[src/rtl/seq_divider.sv]
// seq_divider: multi-cycle restoring divider, one quotient bit per clock.
// Operands are reduced to magnitudes on accept, divided unsigned, and the
// signs are restored in a single fix-up cycle that also registers the
// outputs. A zero divisor skips the iteration entirely.
module seq_divider #(
    parameter int WIDTH_N = 8,
    parameter int WIDTH_D = 8
) (
    input  logic               clk,
    input  logic               rst_n,
    input  logic               in_valid,
    output logic               in_ready,
    input  logic [WIDTH_N-1:0] dividend,
    input  logic [WIDTH_D-1:0] divisor,
    input  logic               is_signed,
    output logic               out_valid,
    input  logic               out_ready,
    output logic [WIDTH_N-1:0] quotient,
    output logic [WIDTH_D-1:0] remainder,
    output logic               div_zero,
    output logic               overflow
);

    localparam int CNT_W = $clog2(WIDTH_N + 1);
    localparam logic [WIDTH_N-1:0] MIN_N = {1'b1, {(WIDTH_N-1){1'b0}}};

    typedef enum logic [1:0] {
        IDLE = 2'd0,
        RUN  = 2'd1,
        FIX  = 2'd2,
        DONE = 2'd3
    } state_t;

    state_t state, state_nxt;

    // Iteration state: dvd shifts out dividend bits on the left and collects
    // quotient bits on the right, so it ends the run holding |quotient|.
    logic [WIDTH_N-1:0] dvd;
    logic [WIDTH_D-1:0] dsr;
    logic [WIDTH_D-1:0] rem;
    logic [CNT_W-1:0]   cnt;
    logic               sgn_mode;
    logic               sgn_n;
    logic               sgn_d;
    logic               dz;
    logic               ovf;

    // Accept-time decode
    logic               dz_in;
    logic               ovf_in;

    // One restoring step
    logic [WIDTH_D:0]   rem_sh;
    logic               ge;
    logic [WIDTH_D-1:0] diff;
    logic [WIDTH_D-1:0] rem_nxt;

    // Fix-up results
    logic [WIDTH_N-1:0] q_fix;
    logic [WIDTH_D-1:0] r_fix;

    function automatic logic [WIDTH_N-1:0] neg_n(input logic [WIDTH_N-1:0] v);
        return ~v + WIDTH_N'(1);
    endfunction

    function automatic logic [WIDTH_D-1:0] neg_d(input logic [WIDTH_D-1:0] v);
        return ~v + WIDTH_D'(1);
    endfunction

    // Absolute value in signed mode; the most negative value maps onto its
    // own bit pattern, which is the correct unsigned magnitude.
    function automatic logic [WIDTH_N-1:0] mag_n(input logic [WIDTH_N-1:0] v,
                                                 input logic sgn);
        return (sgn && v[WIDTH_N-1]) ? neg_n(v) : v;
    endfunction

    function automatic logic [WIDTH_D-1:0] mag_d(input logic [WIDTH_D-1:0] v,
                                                 input logic sgn);
        return (sgn && v[WIDTH_D-1]) ? neg_d(v) : v;
    endfunction

    // Dividend resized into the remainder field: truncate or zero-extend.
    function automatic logic [WIDTH_D-1:0] fit_d(input logic [WIDTH_N-1:0] v);
        return WIDTH_D'(v);
    endfunction

    assign in_ready  = (state == IDLE);
    assign out_valid = (state == DONE);

    assign dz_in  = (divisor == '0);
    assign ovf_in = is_signed && (dividend == MIN_N) && (divisor == '1);

    // Shifted remainder is one bit wider than the divisor so the compare is
    // exact; the difference is always below |divisor| and fits WIDTH_D bits.
    always_comb begin
        rem_sh  = {rem, dvd[WIDTH_N-1]};
        ge      = (rem_sh >= {1'b0, dsr});
        diff    = rem_sh[WIDTH_D-1:0] - dsr;
        rem_nxt = ge ? diff : rem_sh[WIDTH_D-1:0];
    end

    // Sign restoration, plus the fixed zero-divisor result pattern.
    always_comb begin
        q_fix = dvd;
        r_fix = rem;
        if (dz) begin
            q_fix = '1;
            r_fix = fit_d(dvd);
        end else begin
            if (sgn_mode && (sgn_n ^ sgn_d)) q_fix = neg_n(dvd);
            if (sgn_mode && sgn_n)           r_fix = neg_d(rem);
        end
    end

    // State register.
    always_ff @(posedge clk or negedge rst_n) begin
        if (!rst_n) state <= IDLE;
        else        state <= state_nxt;
    end

    // Next-state decode.
    always_comb begin
        state_nxt = state;
        case (state)
            IDLE: if (in_valid) state_nxt = dz_in ? FIX : RUN;
            RUN:  if (cnt == CNT_W'(1)) state_nxt = FIX;
            FIX:  state_nxt = DONE;
            DONE: if (out_ready) state_nxt = IDLE;
            default: state_nxt = IDLE;
        endcase
    end

    // Operand capture on accept, then one restoring step per RUN cycle.
    always_ff @(posedge clk or negedge rst_n) begin
        if (!rst_n) begin
            dvd      <= '0;
            dsr      <= '0;
            rem      <= '0;
            cnt      <= '0;
            sgn_mode <= 1'b0;
            sgn_n    <= 1'b0;
            sgn_d    <= 1'b0;
            dz       <= 1'b0;
            ovf      <= 1'b0;
        end else begin
            case (state)
                IDLE: begin
                    if (in_valid) begin
                        // A zero divisor keeps the raw dividend for the
                        // remainder field instead of its magnitude.
                        dvd      <= dz_in ? dividend : mag_n(dividend, is_signed);
                        dsr      <= mag_d(divisor, is_signed);
                        rem      <= '0;
                        cnt      <= CNT_W'(WIDTH_N);
                        sgn_mode <= is_signed;
                        sgn_n    <= dividend[WIDTH_N-1];
                        sgn_d    <= divisor[WIDTH_D-1];
                        dz       <= dz_in;
                        ovf      <= ovf_in;
                    end
                end
                RUN: begin
                    dvd <= {dvd[WIDTH_N-2:0], ge};
                    rem <= rem_nxt;
                    cnt <= cnt - CNT_W'(1);
                end
                default: ;
            endcase
        end
    end

    // Result registers load only in FIX and otherwise hold their last value.
    always_ff @(posedge clk or negedge rst_n) begin
        if (!rst_n) begin
            quotient  <= '0;
            remainder <= '0;
            div_zero  <= 1'b0;
            overflow  <= 1'b0;
        end else if (state == FIX) begin
            quotient  <= q_fix;
            remainder <= r_fix;
            div_zero  <= dz;
            overflow  <= ovf;
        end
    end

endmodule

[config.mk]
export PLATFORM = ihp-sg13g2
export DESIGN_NAME = seq_divider
export DESIGN_NICKNAME = d
export VERILOG_FILES = /design/src/rtl/seq_divider.sv
export SDC_FILE = /design/constraint.sdc
export NUM_CORES = 1
export LEC_CHECK = 0
export BUFFER_PORTS_ARGS = -buffer_cell sg13g2_buf_2
export CORE_ASPECT_RATIO = 0.6
export CORE_MARGIN = 24
export CORE_UTILIZATION = 44
export CTS_CLUSTER_DIAMETER = 40
export CTS_CLUSTER_SIZE = 8
export DETAILED_ROUTE_END_ITERATION = 10
export PLACE_DENSITY = 0.73
export SYNTH_ARGS = -nofsm -noshare
export SYNTH_HDL_FRONTEND = slang
export SYNTH_SLANG_ARGS = --single-unit
[constraint.sdc]
create_clock -name clk -period 1.24 [get_ports clk]
set_input_delay 0.186 -clock clk [delete_from_list [all_inputs] [get_ports clk]]
set_output_delay 0.186 -clock clk [all_outputs]
set_load 0.02 [all_outputs]
After elaboration in Yosys (flattened, before gate mapping)
Cells that the tools add are included.
Cells by class
  add/subtract/negate cells: 6
  $mul: 0
  div/mod/pow operators: 0
  magnitude comparators: 1
  equal/unequal tests: 9
  shift operators: 0
  multiplexer cells: 19
  bitwise operators: 5
  reduce and logical (&&, ||, !) cells: 12
Operator list (number)
  two-way mux 8 bit: 10
  adder 8 x 1 -> 8 bit, second input constant: 4
  NOT 8 bit: 4
  one-hot mux 8 bit (2 select lines): 2
  == test 8 bit, second input constant: 2
  greater-or-equal comparator 9 x 8 -> 1 bit: 1
  zero test 8 bit: 1
  two-way mux 2 bit: 4
  one-hot mux 2 bit (4 select lines): 1
  one-hot mux 4 bit (2 select lines): 1
  subtractor 8 bit: 1
  logical AND 1 bit: 6
  == test 2 bit, second input constant: 2
  == test 4 x 1 -> 1 bit, second input constant: 1
  two-way mux 4 bit: 1
  != test 2 bit, second input constant: 2
  AND reduction 2 bit: 2
  subtractor 4 x 1 -> 4 bit, second input constant: 1
  AND reduction 3 bit: 1
  == test 2 x 1 -> 1 bit, second input constant: 1
  zero test 2 bit: 1
  != test 2 x 1 -> 1 bit, second input constant: 1
  nonzero test 2 bit: 1
  bitwise XOR 1 bit: 1
Storage, ports and cells
  bits in registers: 53
  bits in latches: 0
  memory bits (writable): 0
  memory bits (read-only): 0
  word-level logic and storage cells: 66
  memories: 0

Longest topological paths before layout
Gate-level depths: netlist of the first run.
  depth in word-level cells: 6
  mapped depth: 9
  depth with buffers taken out: 8

Worst setup path before layout of the first run
Ideal clock, no wire load.
  path type: register to register
  from: register dvd[7]
  to: register rem[1]
  setup time: 0.117 ns
  arrival time: 1.253 ns
  data required time: 1.123 ns
  path slack: -0.131 ns
  cell stages (with the launch flop): 9
  cell sequence: dfrbpq_1 > nand3b_1 > nand3_1 > nand4_1 > a221oi_1 > nand2b_2 > a21o_1 > xnor2_1 > a21o_1
On the way
  longest elaborated chain between the ends: 3
  elaborated cells on any way between the ends: 4
  classes of those cells: 1 x add/sub; 1 x order compare; 2 x mux
RTL lines
  from (decl): line 38  | logic [WIDTH_N-1:0] dvd;
  from (signal assigned): line 151  | dvd <= dz_in ? dividend : mag_n(dividend, is_signed);
  from (signal assigned): line 163  | dvd <= {dvd[WIDTH_N-2:0], ge};
  subtractor 8 bit / greater-or-equal comparator 9 x 8 -> 1 bit (equally long branches): line 98, 97
  two-way mux 8 bit (*): line 99  | rem_nxt = ge ? diff : rem_sh[WIDTH_D-1:0];
  one-hot mux 8 bit (2 select lines) (*): line 146  | case (state)
  to (signal assigned): line 164  | rem <= rem_nxt;
  to (decl): line 40  | logic [WIDTH_D-1:0] rem;
Mark *: on every way between the ends. The rest lies on a longest branch, timed or not.
A chain may end at the register's enable or synchronous reset.

Final worst setup path of the first run
  from: register dvd[7]
  to: register rem[7]
The elaborated chain is that of the path after synthesis.

==> flow_summary.json, run 1 <==
{
  "grt_pass1_wl_um": 19900,
  "hold_buffers": 0,
  "cp.arrival_ns": 1.52,
  "maxCapViolations": 0,
  "overflow": 0,
  "core_area_um2": 12300,
  "start_util_pct": 47.2,
  "hold_viol": 0,
  "synth.top_cells.by_count": "dfrbpq_1 (53), o21ai_1 (50), nand2_1 (42)",
  "p_sw_mw": 3.00,
  "drive_gt1_share_pct": 16.8,
  "tns_ns": -1.39,
  "clkSlewWorstSetupHoldPaths_ns": 0.03,
  "finalWorstSetupSlack_ns": -0.216,
  "max_slew_margin_pct": 89.6,
  "ir_worst_vdd_mv": 22.4,
  "yosysSeqAreaShare_pct": 44.7,
  "cts_buffers": 9,
  "drv_fanout": 0,
  "clk_latency_ns": 0.18,
  "power_frac_comb_pct": 45.5,
  "crit_type": "reg2reg",
  "first_global_vias": 3251,
  "p_int_mw": 5.75,
  "drt_iter0_drc": 183,
  "power_density_nw_per_um2": 1220,
  "slew_viol_final": 0,
  "n_antenna_cell": 0,
  "fin_crit_sh_pct": 117,
  "drc": 0,
  "areaGrowthSynthToFinish_pct": 23.5,
  "timing.fmax_ghz": 0.687,
  "io_pins": 41,
  "syn_nets": 406,
  "synth_cell_types": 30,
  "synth_area_per_cell_um2": 15.1,
  "synth_most_common_cell": "dfrbpq_1",
  "final_nets": 542,
  "skew_ns": 0.00623,
  "die-area_um2": 26900,
  "startpoint_type": "flop",
  "clock_sinks": 53,
  "rsz0062_at_grt": "true",
  "violations": "negative setup slack",
  "yosysWarningCount": 1,
  "fp-row-count": 22,
  "root_buffer": "buf_8",
  "final-setup-viol-count": 9,
  "cts_tree": "built",
  "antenna_found_initial": 0,
  "via_per_inst": 5.87,
  "hp-class": "in2reg",
  "finalWirelength_um": 12600,
  "place_inst": 502,
  "routabilityCongestion": 0.507,
  "crit_path_end_kind": "flop",
  "path_max_fanout": 3,
  "ant_nets": 0,
  "seq_power_share_pct": 43.2,
  "dr.pass1.iters": 4,
  "vias": 3083,
  "n_tap_cell": 0,
  "grt_max_degree": 9,
  "die_w_um": 196,
  "fin_crit_ns": 1.46,
  "netlist_instances": 385,
  "synth_area_leaders": "dfrbpq_1 (45%), o21ai_1 (7.8%), xnor2_1 (6.8%)",
  "cts.path.max_buffers": 2,
  "leakage_nw": 360,
  "htreeDepth": 3,
  "syn-cell-area_um2": 5800,
  "io_buffer_count": 40,
  "synth_top_area_share_pct": 44.7,
  "synth_largest_area_cell": "dfrbpq_1",
  "die_y_um": 137,
  "pwr-share-clk_pct": 11.3,
  "wire_per_inst_um": 24.0,
  "hpwl_um": 10100,
  "cp.required_ns": 1.30,
  "switching_share_pct": 34.3,
  "stdcell_count": 525,
  "grt_use_total_pct": 6.36,
  "synth_flop_cell": "dfrbpq_1",
  "synth_seq_cells": 53,
  "status": "complete, but fails checks",
  "worstMarginPinSlew_ns": 0.260
}
==> layer usage <==
metal,GRT usage [%],wire length [um],up-vias
Metal2,13.1,5490,1384
Metal1,-,-,1635
Metal3,12.3,6720,62
Metal5,0,34,-
Metal4,0,333,2
==> stage by stage <==
step           worst slack, ns  cell area [um2]  power (mW)  hold WS, ns  utilization (%)
2_1_floorplan           -0.111             5810        6.14        0.258                -
3_3_place_gp            -0.288             6730        7.32        0.274             54.7
3_5_place_dp            -0.274             6730        7.44        0.276             54.7
4_1_cts                 -0.165             7080        8.57        0.131             57.6
5_1_grt                 -0.307             7170        9.32        0.133             58.3
6_report                -0.216             7170        8.76        0.149             58.3
==> registers in the layout, indices dropped and copies added (netlist names), 2 cells and up <==
signal     count
dsr            8
state          2
dvd            8
cnt            4
rem            8
remainder      8
quotient       8
==> cells by family (layout without fill, tap and decap cells) <==
group	after synthesis	count (layout)	synth area share, %
and+or+nand+nor	144	144	21.5
AOI/OAI and AO/OA	103	103	17.3
DFF	53	53	44.7
buffers and inverters	42	182	5.38
xor gates and xnor gates	38	38	9.50
muxes	5	5	1.56
==> final timing paths <==
kind / slack, ns / cells after the start / to / start
setup reg to reg: -0.22 / 11 / rem[7] / dvd[7]
max in group asynchronous: 0.64 / 2 / dsr[2] / rst_n
hold / removal: 0.15 / 2 / state[0] / out_ready
min in group asynchronous: 0.27 / 1 / overflow / rst_n
setup / recovery: -0.22 / 11 / rem[7] / dvd[7]
hold reg to reg: 0.28 / 2 / remainder[6] / remainder[6]
==> cell usage in the layout (no fill, tap or decap), types with 2 or more instances in the layout <==
cell type  count
a21o_1         8
a21oi_1       20
a21oi_2        5
a221oi_1       2
a22oi_1       18
and2_1         5
and3_1         3
and3_2         2
buf_1         88
buf_2         51
buf_4          2
buf_8         12
dfrbpq_1      49
dfrbpq_2       4
inv_1         29
mux2_1         5
nand2_1       42
nand2b_1      11
nand2b_2       3
nand3_1       13
nand4_1        3
nor2_1        29
nor2b_1       11
nor3_1         5
nor3_2         2
nor4_1         3
nor4_2         5
o21ai_1       50
or2_1          2
xnor2_1       27
xor2_1        11
==> area by class of cell <==
| type | count | area (um2) |
|---|---|---|
| Multi-Input combinational cell | 290 | 3000 |
| Fill cell | 677 | 5120 |
| Clock inverter | 3 | 16.3 |
| Sequential cell | 53 | 2600 |
| Clock buffer | 12 | 234 |
| Inverter | 26 | 142 |
| Timing Repair Buffer | 141 | 1180 |
==> power groups by stage <==
stage | sequential (mW) | clock (mW) | combinational, mW
floorplan | 3.85 | 0 | 2.29
finish | 3.78 | 0.993 | 3.98
global placement | 3.77 | 0 | 3.55
global route | 3.85 | 1.08 | 4.38
detailed placement | 3.79 | 0 | 3.65
CTS | 3.77 | 1.02 | 3.77
==> worst max-delay path, stage by stage (launching register included) <==
cell      delay (ns)
dfrbpq_2        0.19
nand3b_1        0.09
buf_1           0.10
nand2_1         0.07
a22oi_1         0.14
buf_2           0.13
a21oi_1         0.07
o21ai_1         0.10
buf_2           0.12
xor2_1          0.13
and3_1          0.14
a21o_1          0.06
==> timing repair <==
| action | CTS | global route |
|---|---|---|
| endpoints found under the setup margin | 16 | 20 |
| setup buffers | 6 | 3 |
| pin swaps | 21 | 8 |
| gates resized for setup | 12 | 11 |
| hold endpoints to repair | 0 | 0 |
Power figures use the tool's default switching activity.
==> run 2: changes to the inputs <==
--- a/config.mk
+++ b/config.mk
@@ -9,6 +9,7 @@
 export CORE_ASPECT_RATIO = 0.6
 export CORE_MARGIN = 24
 export CORE_UTILIZATION = 44
+export CTS_BUF_LIST = sg13g2_buf_8
 export CTS_CLUSTER_DIAMETER = 40
 export CTS_CLUSTER_SIZE = 8
 export DETAILED_ROUTE_END_ITERATION = 10
==> run 2 against run 1 <==
The run still ends with negative setup slack unresolved. Global-route usage unchanged. Register-to-register slack about the same. Total power about the same. Combinational power about the same. Hold slack worse by 0.0031 ns. Critical path depth down 1. Sequential power about the same. Largest power group unchanged. Highest routed layer unchanged.
==> flow_summary.json, run 2 (synthesis results as in run 1) <==
{
  "layout_commonest_cell": "buf_1",
  "hold_buffers": 0,
  "cts_buffers": 9,
  "grt_max_degree": 9,
  "startpoint_type": "flop",
  "grt_use_total_pct": 6.36,
  "place_inst": 502,
  "dpl_cell_area_um2": 6730,
  "path_max_fanout": 4,
  "cp.required_ns": 1.31,
  "final_nets": 542,
  "switching_share_pct": 34.5,
  "core_area_um2": 12300,
  "via_per_inst": 5.87,
  "pwr-share-clk_pct": 11.3,
  "rsz0062_at_grt": "true",
  "drc": 0,
  "n_antenna_cell": 0,
  "die-area_um2": 26900,
  "wire_per_inst_um": 24.0,
  "final-setup-viol-count": 9,
  "p_int_mw": 5.73,
  "skew_ns": 0.00764,
  "drt_iter0_drc": 182,
  "dr.pass1.iters": 4,
  "die_w_um": 196,
  "tns_ns": -1.41,
  "mostFrequentLayoutCells": "buf_1 (85), buf_2 (51), o21ai_1 (50)",
  "power_mw": 8.75,
  "start_util_pct": 47.2,
  "final_cell_area_um2": 7170,
  "io_buffer_count": 40,
  "r2r_end": "rem[7]",
  "clkSlewWorstSetupHoldPaths_ns": 0.03,
  "root_buffer": "buf_8",
  "cts.path.max_buffers": 2,
  "cp.arrival_ns": 1.52,
  "crit_type": "reg2reg",
  "whs_ns": 0.146,
  "drv_fanout": 0,
  "hpwl_um": 10100,
  "slew_viol_final": 0,
  "hold_viol": 0,
  "r2r_start": "dsr[0]",
  "drive_gt1_share_pct": 16.8,
  "grt_pass1_wl_um": 19900,
  "n_tap_cell": 0,
  "r2r_slack_ns": -0.21,
  "clk_latency_ns": 0.18,
  "fin_crit_ns": 1.45,
  "finalWirelength_um": 12600,
  "antenna_found_initial": 0,
  "crit_path_end_kind": "flop",
  "seq_power_share_pct": 43.2,
  "endpoint": "rem[7]",
  "dp_slack_ns": -0.274,
  "maxCapViolations": 0,
  "leakage_nw": 359,
  "ff2ff_path_depth": 10,
  "clock_sinks": 53,
  "power_frac_comb_pct": 45.5,
  "fp-row-count": 22,
  "startpoint": "dsr[0]",
  "finalWorstSetupSlack_ns": -0.214,
  "violations": "negative setup slack",
  "status": "complete, but fails checks",
  "routabilityCongestion": 0.507,
  "fin_crit_sh_pct": 117,
  "hp-class": "in2reg",
  "power_density_nw_per_um2": 1220,
  "io_pins": 41,
  "ir_worst_vdd_mv": 22.5,
  "htreeDepth": 3,
  "cts_tree": "built",
  "die_y_um": 137,
  "first_global_vias": 3251,
  "p_sw_mw": 3.01,
  "max_slew_margin_pct": 89.7,
  "areaGrowthSynthToFinish_pct": 23.4,
  "ant_nets": 0,
  "overflow": 0,
  "worstMarginPinSlew_ns": 0.257,
  "fin_util_pct": 58.3,
  "vias": 3083,
  "timing.fmax_ghz": 0.688,
  "fill_cells": 678,
  "stdcell_count": 525
}
[run 2: cell types whose count changed in the layout (fill, tap and decap cells not counted)]
cell | previous run | this run
buf_1 | 88 | 85
inv_1 | 29 | 32
[run 2: cell type report]
| type | count | area [um2] | share of cell area [%] |
|---|---|---|---|
| inverter | 26 | 142 | 1.98 |
| clock buffer | 9 | 212 | 2.96 |
| clock inverter | 6 | 32.7 | 0.456 |
| multi-input combinational | 290 | 3000 | 41.8 |
| sequential | 53 | 2600 | 36.3 |
| timing repair buffer | 141 | 1180 | 16.5 |
[run 2: repair_timing]
item	4_1_cts	5_1_grt
endpoints found under the setup margin	16	20
gates resized for setup	12	11
setup buffers	6	3
pin swaps	21	8
[run 2: critical path, stage by stage, from the launching register on]
cell	delay, ns
dfrbpq_2	0.20
nand3b_1	0.13
nand3_1	0.08
buf_1	0.08
nand3_1	0.11
a221oi_1	0.21
o21ai_1	0.09
buf_2	0.11
xor2_1	0.11
o21ai_1	0.11
a21o_1	0.11
[run 2: power by group through the flow]
stage / sequential [mW] / clock [mW] / combinational (mW)
global route: 3.85 / 1.07 / 4.38
CTS: 3.77 / 1.00 / 3.77
finish: 3.78 / 0.985 / 3.98
global placement: 3.77 / 0 / 3.55
detailed placement: 3.79 / 0 / 3.65
floorplan: 3.85 / 0 / 2.29
[run 2: worst min-delay path by stage]
stage | start | end | slack [ns] | cells after the start
after floorplan | out_ready | state[0] | 0.26 | 1
after global placement | remainder[0] | remainder[0] | 0.27 | 2
after detailed placement | remainder[6] | remainder[6] | 0.28 | 2
after CTS | out_ready | state[0] | 0.13 | 2
after global routing | out_ready | state[0] | 0.13 | 2
final | out_ready | state[0] | 0.15 | 2
[run 2: per-layer routing]
metal / share of wire (%) / track usage, % / vias to the layer above / wire length (um)
Metal1: - / - / 1636 / -
Metal2: 44 / 13.1 / 1382 / 5580
Metal3: 53 / 12.3 / 62 / 6740
Metal4: 2.1 / 0 / 3 / 271
Metal5: 0.17 / 0 / - / 21
==> run 3: changes to the inputs <==
--- a/config.mk
+++ b/config.mk
@@ -17,3 +17,4 @@
 export SYNTH_ARGS = -nofsm -noshare
 export SYNTH_HDL_FRONTEND = slang
 export SYNTH_SLANG_ARGS = --single-unit
+export TNS_END_PERCENT = 10
==> run 3 against run 2 <==
The run still ends with negative setup slack unresolved. Combinational power fell by 3%. Sequential cell count did not move. Wire length rose by 4.2%. Global-route usage rose by 0.14 points. Maximum frequency fell by 4.6%. Final area fell by 1.7%. Critical path type unchanged.
==> flow_summary.json, run 3 (synthesis results as in run 1) <==
{
  "status": "complete, but fails checks",
  "violations": "negative setup slack",
  "final-setup-viol-count": 9,
  "fin_crit_ns": 1.52,
  "vias": 3055,
  "htreeDepth": 3,
  "grt.busiest_layer": "Metal2",
  "cts.path.max_buffers": 2,
  "mostFrequentLayoutCells": "buf_1 (83), o21ai_1 (50), dfrbpq_1 (49)",
  "overflow": 0,
  "startpoint_type": "flop",
  "drive_gt1_share_pct": 14.5,
  "use_metal2_pct": 13.7,
  "finalWirelength_um": 13100,
  "start_util_pct": 47.2,
  "path_max_fanout": 5,
  "routabilityCongestion": 0.521,
  "maxCapViolations": 0,
  "max_slew_margin_pct": 87.4,
  "cts_tree": "built",
  "drc": 0,
  "drv_fanout": 0,
  "rsz0062_at_grt": "true",
  "seq_area_um2": 2600,
  "hpwl_um": 10600,
  "timing.fmax_ghz": 0.656,
  "use_metal3_pct": 12.2,
  "antenna_found_initial": 0,
  "n_tap_cell": 0,
  "leakage_nw": 361,
  "metal4_usage_pct": 0.210,
  "grt_use_total_pct": 6.50,
  "io_buffer_count": 40,
  "clk_latency_ns": 0.18,
  "crit_type": "reg2reg",
  "core_area_um2": 12300,
  "n_antenna_cell": 0,
  "die_y_um": 137,
  "areaGrowthSynthToFinish_pct": 21.4,
  "hp-class": "in2reg",
  "multi_input_area_um2": 2950,
  "ant_nets": 0,
  "grt_max_degree": 9,
  "finalWorstSetupSlack_ns": -0.284,
  "first_global_vias": 3264,
  "fin_crit_sh_pct": 123,
  "die_w_um": 196,
  "power_density_nw_per_um2": 1230,
  "crit_path_end_kind": "flop",
  "dp_slack_ns": -0.273,
  "grt_pass1_wl_um": 20600,
  "slew_viol_final": 0,
  "cp.arrival_ns": 1.57,
  "dr.pass1.iters": 4,
  "worstMarginPinSlew_ns": 0.316,
  "cp.required_ns": 1.29,
  "wire_per_inst_um": 25.3,
  "io_pins": 41,
  "drt_iter0_drc": 162,
  "layout_commonest_cell": "buf_1",
  "whs_ns": 0.151,
  "final_cell_area_um2": 7040,
  "dpl_cell_area_um2": 6700,
  "fp-row-count": 22,
  "die-area_um2": 26900,
  "clock_sinks": 53,
  "root_buffer": "buf_8",
  "ir_worst_vdd_mv": 26.0,
  "skew_ns": 0.00623,
  "cts_buffers": 9,
  "hold_viol": 0,
  "via_per_inst": 5.89,
  "fin_util_pct": 57.3,
  "final_nets": 535,
  "clkSlewWorstSetupHoldPaths_ns": 0.03,
  "fill_cells": 710
}
-- run 3: layer usage --
layer	routed length, um	part of all wire [%]	vias up
Metal2	6120	47	1388
Metal4	300	2.3	0
Metal3	6710	51	47
Metal1	-	-	1620
Metal5	0	0	-
-- run 3: worst max-delay path, cell delays in order, from the launching register on --
cell and delay [ns]:
dfrbpq_2 0.20, nand3b_1 0.12, nand3_1 0.09, nand4_1 0.15, buf_1 0.12, buf_1 0.07
a21o_1 0.12, a21oi_2 0.07, buf_2 0.12, a21o_1 0.13, xnor2_1 0.09, a21o_1 0.13
-- run 3: where the power goes --
group	internal [mW]	switching (mW)
Clock	0.552	0.442
Sequential	3.38	0.410
Combinational	1.72	2.16
Total	5.64	3.02
-- run 3: final timing paths --
path / slack (ns) / depth (start not counted) / from / endpoint
max in group asynchronous: 0.56 / 3 / rst_n / dsr[3]
hold / removal: 0.15 / 2 / out_ready / state[0]
min in group asynchronous: 0.27 / 1 / rst_n / dvd[0]
setup reg to reg: -0.28 / 11 / dsr[0] / rem[1]
hold reg to reg: 0.29 / 2 / remainder[0] / remainder[0]
setup / recovery: -0.28 / 11 / dsr[0] / rem[1]
-- run 3: through the flow --
stage,total power [mW],setup TNS (ns),cells
floorplan,6.14,-0.608,385
global route,9.22,-3.28,519
finish,8.66,-1.96,519
global placement,7.32,-1.36,498
CTS,8.54,-1.71,516
detailed placement,7.49,-3.77,498
-- run 3: final cells by class --
| cell class | instances | area share (%) |
|---|---|---|
| clock buffers | 9 | 3.01 |
| clock inverters | 7 | 0.541 |
| inverters | 26 | 2.01 |
| multi-input cells | 290 | 41.9 |
| flip-flops and latches | 53 | 37.0 |
| repair buffers | 134 | 15.6 |
-- run 3: what timing repair did --
action	4_1_cts	5_1_grt
hold buffers	0	0
setup buffers	2	3
gates resized for setup	6	5
setup endpoints to repair	16	19
pin swaps	3	8
